<file path="config.mk">
export PLATFORM = asap7
export DESIGN_NAME = hazard_control_unit_flat
export DESIGN_NICKNAME = d
export VERILOG_FILES = /design/src/rtl/mips_pkg.sv /design/src/rtl/hazard_control_unit_if.sv /design/src/rtl/md_cycle_counter.sv /design/src/rtl/hazard_control_unit.sv /design/src/flat_wrapper.sv
export SDC_FILE = /design/constraint.sdc
export NUM_CORES = 1
export LEC_CHECK = 0
export BUFFER_PORTS_ARGS = -buffer_cell BUFx3_ASAP7_75t_R
export CELL_PAD_IN_SITES_DETAIL_PLACEMENT = 0
export CELL_PAD_IN_SITES_GLOBAL_PLACEMENT = 2
export CORE_ASPECT_RATIO = 0.6
export CORE_UTILIZATION = 29
export CORNER = WC
export DETAILED_ROUTE_END_ITERATION = 16
export PLACE_DENSITY_LB_ADDON = 0.08
export SLEW_MARGIN = 10
export SYNTH_ARGS = -nofsm -noshare
export SYNTH_HDL_FRONTEND = slang
export SYNTH_SLANG_ARGS = --single-unit
export TNS_END_PERCENT = 50
</file>
<file path="constraint.sdc">
# times in ps, capacitances in fF
create_clock -name clk -period 326 [get_ports clk]
set_input_delay 32.6 -clock clk [delete_from_list [all_inputs] [get_ports clk]]
set_output_delay 32.6 -clock clk [all_outputs]
set_load 1 [all_outputs]
</file>
<file path="src/rtl/mips_pkg.sv">
// mips_pkg: shared mult/div FSM encoding and default latencies for the MIPS pipeline.
package mips_pkg;
    localparam int MUL_CYCLES_DEF = 4;
    localparam int DIV_CYCLES_DEF = 32;
    typedef enum logic {MD_IDLE = 1'b0, MD_RUN = 1'b1} md_state_t;
endpackage

</file>
<file path="src/rtl/hazard_control_unit_if.sv">
// hazard_control_unit_if: pipeline hazard inputs and stall/flush/mult-div status outputs.
interface hazard_control_unit_if;
    logic       id_ex_mem_read;
    logic [4:0] id_ex_instr_rt;
    logic [4:0] if_id_instr_rs;
    logic [4:0] if_id_instr_rt;
    logic       id_uses_rt;
    logic       ex_branch_taken;
    logic       md_start;
    logic       md_is_div;
    logic       id_hilo_use;
    logic       pc_write;
    logic       if_id_write;
    logic       if_id_flush;
    logic       id_ex_flush;
    logic       md_busy;
    logic       md_done;
    modport master (
        output id_ex_mem_read, id_ex_instr_rt, if_id_instr_rs, if_id_instr_rt, id_uses_rt,
               ex_branch_taken, md_start, md_is_div, id_hilo_use,
        input  pc_write, if_id_write, if_id_flush, id_ex_flush, md_busy, md_done
    );
    modport slave (
        input  id_ex_mem_read, id_ex_instr_rt, if_id_instr_rs, if_id_instr_rt, id_uses_rt,
               ex_branch_taken, md_start, md_is_div, id_hilo_use,
        output pc_write, if_id_write, if_id_flush, id_ex_flush, md_busy, md_done
    );
endinterface

</file>
<file path="src/rtl/md_cycle_counter.sv">
// md_cycle_counter: tracks mult/div occupancy; busy for N cycles after start, done on the last.
module md_cycle_counter
    import mips_pkg::*;
#(
    parameter int MUL_CYCLES = MUL_CYCLES_DEF,
    parameter int DIV_CYCLES = DIV_CYCLES_DEF
) (
    input  logic clk,
    input  logic rst,
    input  logic start,
    input  logic is_div,
    output logic busy,
    output logic done
);
    localparam int CW = $clog2(DIV_CYCLES + 1);
    localparam logic [CW-1:0] MUL_LD = CW'(MUL_CYCLES);
    localparam logic [CW-1:0] DIV_LD = CW'(DIV_CYCLES);
    localparam logic [CW-1:0] ONE    = CW'(1);

    md_state_t     state_q, state_d;
    logic [CW-1:0] cnt_q, cnt_d;

    always_ff @(posedge clk or posedge rst) begin
        if (rst) begin
            state_q <= MD_IDLE;
            cnt_q   <= '0;
        end else begin
            state_q <= state_d;
            cnt_q   <= cnt_d;
        end
    end

    // start is ignored while running; the upstream hilo stall keeps a second op out of EX
    always_comb begin
        state_d = state_q;
        cnt_d   = cnt_q;
        if (state_q == MD_IDLE) begin
            if (start) begin
                cnt_d   = is_div ? DIV_LD : MUL_LD;
                state_d = MD_RUN;
            end
        end else begin
            cnt_d   = (cnt_q == '0) ? '0 : cnt_q - ONE;
            state_d = (cnt_q <= ONE) ? MD_IDLE : MD_RUN;
        end
    end

    assign busy = (state_q == MD_RUN);
    assign done = busy && (cnt_q == ONE);
endmodule

</file>
<file path="src/rtl/hazard_control_unit.sv">
// hazard_control_unit: load-use and hi/lo stall detection plus branch flush for the 5-stage pipeline.
module hazard_control_unit
    import mips_pkg::*;
#(
    parameter int MUL_CYCLES = MUL_CYCLES_DEF,
    parameter int DIV_CYCLES = DIV_CYCLES_DEF
) (
    input logic                  clk,
    input logic                  rst,
    hazard_control_unit_if.slave hz
);
    logic load_use, md_hazard, stall, busy, done;

    md_cycle_counter #(
        .MUL_CYCLES(MUL_CYCLES),
        .DIV_CYCLES(DIV_CYCLES)
    ) u_md (
        .clk   (clk),
        .rst   (rst),
        .start (hz.md_start),
        .is_div(hz.md_is_div),
        .busy  (busy),
        .done  (done)
    );

    assign load_use  = hz.id_ex_mem_read && (hz.id_ex_instr_rt != 5'd0) &&
                       ((hz.id_ex_instr_rt == hz.if_id_instr_rs) ||
                        (hz.id_uses_rt && (hz.id_ex_instr_rt == hz.if_id_instr_rt)));
    assign md_hazard = busy && hz.id_hilo_use;
    // a taken branch squashes the stalled instruction anyway; reset forces the idle pattern
    assign stall     = (load_use || md_hazard) && !hz.ex_branch_taken && !rst;

    assign hz.pc_write    = !stall;
    assign hz.if_id_write = !stall;
    assign hz.if_id_flush = hz.ex_branch_taken && !rst;
    assign hz.id_ex_flush = (stall || hz.ex_branch_taken) && !rst;
    assign hz.md_busy     = busy;
    assign hz.md_done     = done;
endmodule

</file>
<file path="src/flat_wrapper.sv">
// flat-port wrapper written by rule: the top's interface ports become plain ports
module hazard_control_unit_flat import mips_pkg::*;
#(
    parameter int MUL_CYCLES = MUL_CYCLES_DEF,
    parameter int DIV_CYCLES = DIV_CYCLES_DEF
)
  (clk, rst, hz_id_ex_mem_read, hz_id_ex_instr_rt, hz_if_id_instr_rs, hz_if_id_instr_rt, hz_id_uses_rt, hz_ex_branch_taken, hz_md_start, hz_md_is_div, hz_id_hilo_use, hz_pc_write, hz_if_id_write, hz_if_id_flush, hz_id_ex_flush, hz_md_busy, hz_md_done);
  hazard_control_unit_if hz_i ();
  input logic clk;
  input logic rst;
  input wire logic [$bits(hz_i.id_ex_mem_read)-1:0] hz_id_ex_mem_read;
  input wire logic [$bits(hz_i.id_ex_instr_rt)-1:0] hz_id_ex_instr_rt;
  input wire logic [$bits(hz_i.if_id_instr_rs)-1:0] hz_if_id_instr_rs;
  input wire logic [$bits(hz_i.if_id_instr_rt)-1:0] hz_if_id_instr_rt;
  input wire logic [$bits(hz_i.id_uses_rt)-1:0] hz_id_uses_rt;
  input wire logic [$bits(hz_i.ex_branch_taken)-1:0] hz_ex_branch_taken;
  input wire logic [$bits(hz_i.md_start)-1:0] hz_md_start;
  input wire logic [$bits(hz_i.md_is_div)-1:0] hz_md_is_div;
  input wire logic [$bits(hz_i.id_hilo_use)-1:0] hz_id_hilo_use;
  output wire logic [$bits(hz_i.pc_write)-1:0] hz_pc_write;
  output wire logic [$bits(hz_i.if_id_write)-1:0] hz_if_id_write;
  output wire logic [$bits(hz_i.if_id_flush)-1:0] hz_if_id_flush;
  output wire logic [$bits(hz_i.id_ex_flush)-1:0] hz_id_ex_flush;
  output wire logic [$bits(hz_i.md_busy)-1:0] hz_md_busy;
  output wire logic [$bits(hz_i.md_done)-1:0] hz_md_done;
  assign hz_i.id_ex_mem_read = hz_id_ex_mem_read;
  assign hz_i.id_ex_instr_rt = hz_id_ex_instr_rt;
  assign hz_i.if_id_instr_rs = hz_if_id_instr_rs;
  assign hz_i.if_id_instr_rt = hz_if_id_instr_rt;
  assign hz_i.id_uses_rt = hz_id_uses_rt;
  assign hz_i.ex_branch_taken = hz_ex_branch_taken;
  assign hz_i.md_start = hz_md_start;
  assign hz_i.md_is_div = hz_md_is_div;
  assign hz_i.id_hilo_use = hz_id_hilo_use;
  assign hz_pc_write = hz_i.pc_write;
  assign hz_if_id_write = hz_i.if_id_write;
  assign hz_if_id_flush = hz_i.if_id_flush;
  assign hz_id_ex_flush = hz_i.id_ex_flush;
  assign hz_md_busy = hz_i.md_busy;
  assign hz_md_done = hz_i.md_done;
  hazard_control_unit #(.MUL_CYCLES(MUL_CYCLES), .DIV_CYCLES(DIV_CYCLES)) u_core (.clk(clk), .rst(rst), .hz(hz_i));
endmodule
</file>
==> results of run 1 <==
worst reg2reg max path: cells and delay by family (launching register included):
kind | cells | stage delay, ps
AND/OR/NAND/NOR | 1 | 22
flip-flops | 1 | 107
AO/OA/AOI/OAI | 2 | 69
buffers and inverters | 2 | 89
stage by stage:
step | power (mW) | worst slack, ps
3_3_place_gp | 0.137 | 19.7
3_5_place_dp | 0.138 | 20.0
4_1_cts | 0.164 | -1.72
5_1_grt | 0.174 | -6.94
6_report | 0.167 | 5.82
2_1_floorplan | 0.114 | 2.95
flip-flops by register name, indices dropped and copies added (netlist names):
signal,count
u_core.u_md.cnt_q,6
u_core.u_md.busy,1
final cells by class:
| cell class | count | area, µm² | area share, % |
|---|---|---|---|
| Clock buffer | 4 | 0.292 | 2.09 |
| Inverter | 9 | 0.408 | 2.92 |
| Multi-Input combinational cell | 52 | 5.86 | 41.9 |
| Sequential cell | 7 | 2.65 | 19.0 |
| Tap cell | 30 | 0.875 | 6.26 |
| Tie cell | 7 | 0.306 | 2.19 |
| Timing Repair Buffer | 43 | 3.59 | 25.7 |
how the worst max path moves through the flow:
stage,startpoint,endpoint,slack (ps)
detailed placement,hz_id_ex_instr_rt[2],hz_if_id_write,20
global placement,hz_id_ex_instr_rt[2],hz_pc_write,20
finish,u_core.u_md.busy,hz_id_ex_flush,6
global route,u_core.u_md.busy,hz_id_ex_flush,-7
CTS,u_core.u_md.busy,hz_id_ex_flush,-2
floorplan,u_core.u_md.busy,hz_pc_write,3
what timing repair did:
action	4_1_cts	5_1_grt
gates cloned	0	0
pin swaps	2	3
resized for setup	0	1
endpoints found under the setup margin	4	2
setup buffers	6	2
cell families (layout without fill, tap and decap cells):
family | count (synthesis) | count (layout) | share of synthesized area, %
simple gates | 25 | 25 | 25.5
compound gates | 17 | 17 | 20.2
buf+inv | 13 | 56 | 7.56
xor+xnor | 10 | 10 | 17.6
flops | 7 | 7 | 28.7
other cells | 1 | 7 | 0.472
synthesized netlist by cell type, types with 2 or more instances:
master | number | share of area [%]
XOR2x2 | 7 | 12
OAI21x1 | 4 | 5.0
INVx1 | 8 | 3.8
BUFx2 | 4 | 3.1
DFFASRHQNx1 | 7 | 29
OR3x1 | 2 | 1.9
NOR2x1 | 3 | 2.8
XOR2x1 | 2 | 3.8
NAND2x1 | 6 | 5.7
AO32x1 | 2 | 2.5
OA21x2 | 6 | 6.6
AND3x1 | 3 | 2.8
OR4x1 | 2 | 2.2
AO21x1 | 2 | 1.9
AND2x2 | 3 | 2.8
report_power, final:
| group | leakage (nW) | internal (mW) | switching, mW |
|---|---|---|---|
| combinational | 128 | 0.0620 | 0.0489 |
| sequential | 16.0 | 0.0332 | 0.00621 |
| clock | 3.77 | 0.00959 | 0.00717 |
| total | 148 | 0.105 | 0.0623 |
layer usage:
layer | share of wire, % | vias to the layer above | GRT usage, %
M7 | 0 | - | 0
M6 | 0 | 0 | 0
M5 | 7.4 | 0 | 2.26
M4 | 10 | 18 | 2.88
M3 | 37 | 49 | 7.34
M2 | 45 | 422 | 12.4
M1 | - | 337 | -
==> flow_metrics.tcl, run 1 <==
set metrics [dict create \
    outcome "completed" \
    place_area_um2 13.1 \
    wl_m3_um 85 \
    arrival_ps 288 \
    detail_route.vias_per_cell 5.43 \
    criticalPathCategory "flip-flop to output port" \
    slew_violations 0 \
    async_flop_share_pct 100 \
    synthesis.area_um2 9.26 \
    path_depth 5 \
    min_path_type "input port to flip-flop" \
    ctsHtreeMaxLevel 1 \
    drt-m2-wl_um 104 \
    clk_path_buf_depth 2 \
    place_congestion 0.476 \
    io_pins 29 \
    end_kind "output port" \
    dr_wl_m4_um 23 \
    min_period_ps 320 \
    post-route-drc-count 0 \
    drt-pass1-iter-count 2 \
    irDropWorstVdd_uv 1770 \
    slew_headroom_pct 78.6 \
    hold_buffers 0 \
    ys_ff_latch 7 \
    placed_cells 140 \
    hold_ws_ps 14.1 \
    finClkSkew_ps 3.16 \
    path_delay_family "flip-flops" \
    p_per_area_mw_per_mm2 12000 \
    path_max_fanout 3 \
    final_cell_mix "31 x BUFx3, 16 x BUFx2, 8 x INVx1" \
    final-hold-violation-count 0 \
    avgRoutedWirePerCell_um 1.51 \
    grt_pass1_vias 779 \
    initial_core_util_pct 31.6 \
    grt.total_usage_pct 4.98 \
    avgSynthCellArea_um2 0.127 \
    grt_overflow 0 \
    rows 15 \
    r2r_start "u_core.u_md.busy" \
    dieArea_um2 59.3 \
    die_x_um 9.29 \
    ys_types 27 \
    ys.flop_type "DFFASRHQNx1" \
    holdPathStages 3 \
    final_common_cell "BUFx3" \
    grt_max_degree 9 \
    vias 826 \
    cts_tree "built" \
    io_buffers 28 \
    syn_inst 73 \
    fin_nets 146 \
    start_kind "flip-flop" \
    fin_cells 152 \
    drt-total-wl_um 230 \
    clk_latency_ps 55 \
    grt_setup_unrepaired "true" \
    area_delta_synth_final_pct 51.0 \
    maxCapViolations 0 \
    cts_sinks 7 \
    max_freq_mhz 3120 \
    path_clk_slew_ps 23 \
    die_h_um 6.38 \
    critPathSlowestCell "DFFASRHQNx1" \
    path_buf_inv 2 \
    required_ps 293 \
    power.leakage_nw 148 \
    holdPathEnd "u_core.u_md.cnt_q[3]" \
    hpwl_um 198 \
    fin_util_pct 47.7 \
    period_share_pct 98.2 \
    finalSetupViolations 0 \
    finalSetupTns_ps 0 \
    core-area_um2 29.3 \
    ff2ff_setup_slack_ps 9 \
    fill_cells 171 \
    crit_path_cell_trace "INVx2 -> AND3x1 -> NOR2x1 -> OAI21x1 -> BUFx3" \
    hp-start "hz_md_start" \
    ant_nets 0 \
    drive_gt1_share_pct 56.6 \
    diodes 0 \
    critPathMaxStageDelay_ps 107 \
    cts_root_buf "BUFx2" \
    grt_pass1_wl_um 364 \
    worst_r2r_path_depth 5 \
    synth_seq_area_share_pct 28.7 \
    drtIter0Drc 11 \
    cts_buffers 3 \
    worst_pin_slew_ps 68.5 \
    design_area_um2 14.0 \
    yosys_warnings 1 \
    rr_endpoint "u_core.u_md.cnt_q[2]" \
]
Note: power is estimated with default switching activity, not from simulation.
==> inputs of run 2 (changes only) <==
Settings changed: BUFFER_PORTS_ARGS -buffer_cell BUFx3_ASAP7_75t_R to -buffer_cell BUFx4_ASAP7_75t_R, CORE_ASPECT_RATIO 0.6 to unset, SLEW_MARGIN 10 to 0.
==> flow_metrics.tcl, run 2 (same netlist as run 1, synthesis figures left out) <==
set metrics [dict create \
    grt_pass1_vias 856 \
    period_share_pct 99.9 \
    combPwrFrac_pct 66.5 \
    max_freq_mhz 3070 \
    largest_reg_flops 6 \
    outcome "completed" \
    p_sw_share_pct 36.6 \
    slew_violations 0 \
    area_delta_synth_final_pct 58.9 \
    avgRoutedWirePerCell_um 1.27 \
    drtIter0Drc 1 \
    place_congestion 0.467 \
    criticalPathCategory "input port to output port" \
    grt_setup_unrepaired "true" \
    slew_headroom_pct 79.4 \
    path_clk_slew_ps 23 \
    placed_cells 148 \
    drive_gt1_share_pct 57.0 \
    switching_power_uw 61.6 \
    path_buf_inv 2 \
    die_h_um 7.65 \
    grt_pass1_wl_um 353 \
    grt.busiest_layer "M2" \
    p_per_area_mw_per_mm2 11400 \
    hold_buffers 0 \
    p_clk_share_pct 10.2 \
    final-hold-violation-count 0 \
    pre_cts_ws_ps -0.344 \
    io_pins 29 \
    finClkSkew_ps 3.96 \
    crit_path_cell_trace "BUFx4 -> XOR2x1 -> OR5x1 -> OA21x2 -> OA21x2 -> BUFx4" \
    fin_nets 145 \
    io_buffers 28 \
    rows 20 \
    top_register "u_core.u_md.cnt_q" \
    vias 814 \
    p_int_uw 107 \
    irDropWorstVdd_uv 5440 \
    clk_latency_ps 55 \
    start_kind "input port" \
    regArea_um2 2.65 \
    arrival_ps 293 \
    finalPower_uw 168 \
    seq_power_share_pct 23.3 \
    worst_pin_slew_ps 66.0 \
    cts_root_buf "BUFx2" \
    required_ps 293 \
    m3_usage_pct 8.15 \
    cts_sinks 7 \
    detail_route.vias_per_cell 5.06 \
    ctsHtreeMaxLevel 1 \
    setup_ws_ps 0.412 \
    drt-pass1-iter-count 2 \
    grt_use_m2_pct 10.2 \
    use_m4_pct 2.97 \
    hpwl_um 172 \
    critPathMaxStageDelay_ps 72 \
    finalSetupViolations 0 \
    path_max_fanout 3 \
    drt-total-wl_um 205 \
    multi_input_area_um2 5.86 \
    initial_core_util_pct 30.5 \
    fin_cells 161 \
    path_delay_family "buffers and inverters" \
    end_kind "output port" \
    cts_tree "built" \
    grt_max_degree 14 \
    power.leakage_nw 156 \
    diodes 0 \
    critPathSlowestCell "OR5x1" \
    ant_nets 0 \
    die_x_um 7.65 \
    hold_ws_ps 22.6 \
    dieArea_um2 58.5 \
    min_period_ps 326 \
    post-route-drc-count 0 \
    finalSetupTns_ps 0 \
    clk_path_buf_depth 2 \
    maxCapViolations 0 \
    grt.total_usage_pct 4.71 \
    final_cell_mix "26 x BUFx4, 15 x BUFx2" \
    final_common_cell "BUFx4" \
    min_path_type "input port to flip-flop" \
    fill_cells 177 \
    cts_buffers 3 \
    core-area_um2 30.3 \
    grt_overflow 0 \
]
-- run 2: layer usage --
layer,vias up,wire length (µm)
M4,18,19
M5,0,18
M2,419,79
M1,335,-
M3,42,88
M7,-,0
M6,0,0
-- run 2: final timing paths --
path,startpoint,to,slack [ps],depth (start not counted)
max,hz_id_ex_instr_rt[2],hz_if_id_write,0.4,6
min,hz_md_start,u_core.u_md.cnt_q[3],23,3
max reg2reg,u_core.u_md.busy,u_core.u_md.cnt_q[5],16,5
min reg2reg,u_core.u_md.cnt_q[5],u_core.u_md.cnt_q[5],110,2
max in group asynchronous,rst,u_core.u_md.cnt_q[3],266,3
min in group asynchronous,rst,u_core.u_md.cnt_q[0],35,3
-- run 2: power by group through the flow --
stage | registers [mW] | logic [mW] | clock network, mW
after floorplan | 0.0431 | 0.0705 | 0
after global placement | 0.0418 | 0.0949 | 0
after detailed placement | 0.0418 | 0.0950 | 0
after CTS | 0.0393 | 0.109 | 0.0174
after global routing | 0.0399 | 0.118 | 0.0189
final | 0.0393 | 0.112 | 0.0172
-- run 2: what timing repair did --
| action | 4_1_cts | 5_1_grt |
|---|---|---|
| resized for setup | 2 | 2 |
| pin swaps | 3 | 3 |
| setup buffers | 7 | 2 |
| endpoints found under the setup margin | 4 | 4 |
-- run 2: worst register-to-register path, delay by kind of cell, from the launching register on --
| family | cells | stage delay, ps |
|---|---|---|
| buffers and inverters | 2 | 78 |
| DFF | 1 | 105 |
| and+or+nand+nor | 1 | 45 |
| AOI/OAI and AO/OA | 2 | 73 |
-- run 2: cell type report --
class                   count  share of cell area (%)
repair buffers             42                    27.3
clock buffers               4                    1.98
multi-input cells          52                    39.8
well taps                  40                    7.93
tie cells                   7                    2.08
flip-flops and latches      7                    18.0
inverters                   9                    2.87
-- run 2: per-stage QoR --
stage               area, µm²  util, %
finish                   14.7     48.5
global route             14.7     48.5
CTS                      14.5     47.9
detailed placement       13.7     45.1
global placement         13.7     45.1
floorplan                9.52        -
==> inputs of run 3 (changes only) <==
Settings changed: CTS_BUF_LIST set to BUFx8_ASAP7_75t_R BUFx16f_ASAP7_75t_R, PLACE_DENSITY set to 0.85, PLACE_DENSITY_LB_ADDON 0.08 to unset.
==> flow_metrics.tcl, run 3 (same netlist as run 1, synthesis figures left out) <==
set metrics [dict create \
    grt_max_degree 14 \
    min_path_type "input port to flip-flop" \
    rr_endpoint "u_core.u_md.cnt_q[2]" \
    grt_setup_unrepaired "true" \
    p_int_uw 120 \
    rows 20 \
    cts_buffers 3 \
    setup_ws_ps 0.860 \
    fin_cells 159 \
    cts_sinks 7 \
    hpwl_um 169 \
    maxCapViolations 0 \
    period_share_pct 99.7 \
    avgRoutedWirePerCell_um 1.25 \
    criticalPathCategory "flip-flop to output port" \
    cts_tree "built" \
    crit_start "u_core.u_md.busy" \
    die_h_um 7.65 \
    io_pins 29 \
    core-area_um2 30.3 \
    end_kind "output port" \
    power.leakage_nw 161 \
    dieArea_um2 58.5 \
    diodes 0 \
    path_clk_slew_ps 15 \
    grt_overflow 0 \
    die_x_um 7.65 \
    final_common_cell "BUFx4" \
    dr_wl_m4_um 16 \
    post-route-drc-count 0 \
    finalSetupViolations 0 \
    r2r_start "u_core.u_md.cnt_q[3]" \
    slew_violations 0 \
    detail_route.vias_per_cell 5.10 \
    combPwrFrac_pct 60.2 \
    worst_r2r_path_depth 5 \
    drive_gt1_share_pct 55.5 \
    place_congestion 0.463 \
    pre_cts_ws_ps 1.26 \
    max_freq_mhz 3080 \
    ff2ff_setup_slack_ps 19 \
    path_max_fanout 3 \
    wl_m3_um 91 \
    arrival_ps 293 \
    final_cell_mix "26 x BUFx4, 9 x BUFx2, 8 x INVx1" \
    outcome "completed" \
    top_register "u_core.u_md.cnt_q" \
    fin_nets 143 \
    drt-pass1-iter-count 2 \
    p_clk_share_pct 18.0 \
    slew_headroom_pct 77.8 \
    required_ps 293 \
    drtIter0Drc 2 \
    drt-total-wl_um 199 \
    switching_power_uw 61.4 \
    ctsHtreeMaxLevel 1 \
    clk_path_buf_depth 2 \
    routed.top_layer "M5" \
    area_delta_synth_final_pct 60.3 \
    worst_pin_slew_ps 71.0 \
    min_period_ps 325 \
    io_buffers 28 \
    p_sw_share_pct 33.9 \
    largest_reg_flops 6 \
    grt.total_usage_pct 4.44 \
    finClkSkew_ps 0.972 \
    drt-m2-wl_um 64 \
    cts_root_buf "BUFx8" \
    clk_latency_ps 58 \
    grt_pass1_wl_um 339 \
    placed_cells 148 \
    ant_nets 0 \
    hp-start "hz_md_start" \
    vias 811 \
    final-hold-violation-count 0 \
    holdPathStages 3 \
    holdPathEnd "u_core.u_md.cnt_q[3]" \
    seq_power_share_pct 21.8 \
    initial_core_util_pct 30.5 \
    grt_pass1_vias 852 \
    p_per_area_mw_per_mm2 12200 \
    finalPower_uw 181 \
    irDropWorstVdd_uv 8100 \
    start_kind "flip-flop" \
]
[run 3: cell types whose count changed in the layout (fill, tap and decap cells not counted), sizes merged]
cell  change
INV       +1
BUF       -3
[run 3: layer usage]
metal  vias up  global-route usage (%)
M7           -                       0
M6           0                       0
M5           0                    3.97
M4          23                    1.91
M3          47                    8.31
M2         409                    7.88
M1         332                       -
[run 3: worst max path at each step]
stage | endpoint | slack (ps) | cells past startpoint
floorplan | hz_pc_write | 3 | 5
global placement | hz_if_id_write | 2 | 6
detailed placement | hz_if_id_write | 1 | 6
CTS | hz_if_id_write | -1 | 3
global route | hz_if_id_write | -6 | 3
finish | hz_if_id_write | 0.9 | 3
[run 3: critical path, cell delays in order (launching register included)]
cell,delay [ps]
DFFASRHQNx1,103
OR4x1,61
OA21x2,30
BUFx4,40
[run 3: final cells by class]
| class | count | area (µm²) |
|---|---|---|
| fill | 159 | 15.5 |
| tie | 7 | 0.306 |
| tap | 40 | 1.17 |
| inverter | 9 | 0.423 |
| sequential | 7 | 2.65 |
| multi-input combinational | 52 | 5.86 |
| timing repair buffer | 40 | 3.86 |
| clock buffer | 3 | 0.525 |
| clock inverter | 1 | 0.0437 |
[run 3: power groups by stage]
stage          combinational, mW  sequential [mW]  clock [mW]
6_report                   0.109           0.0395      0.0326
3_5_place_dp              0.0948           0.0418           0
2_1_floorplan             0.0705           0.0431           0
3_3_place_gp              0.0943           0.0420           0
5_1_grt                    0.115           0.0399      0.0343
4_1_cts                    0.108           0.0394      0.0330
[run 3: timing repair]
item | in CTS | in global routing
setup buffers | 7 | 0
pin swaps | 2 | 3
endpoints found under the setup margin | 4 | 4
hold endpoints to repair | 0 | 0
hold buffers | 0 | 0
resized for setup | 1 | 3
[run 3: through the flow]
stage,utilization (%),cell area [µm²],setup TNS [ps],hold slack (ps)
6_report,48.9,14.8,0,22.3
5_1_grt,48.9,14.8,-12.8,22.8
4_1_cts,48.8,14.8,-2.81,21.4
3_5_place_dp,45.1,13.7,0,84.3
3_3_place_gp,45.1,13.7,0,84.1
2_1_floorplan,-,9.52,0,31.1
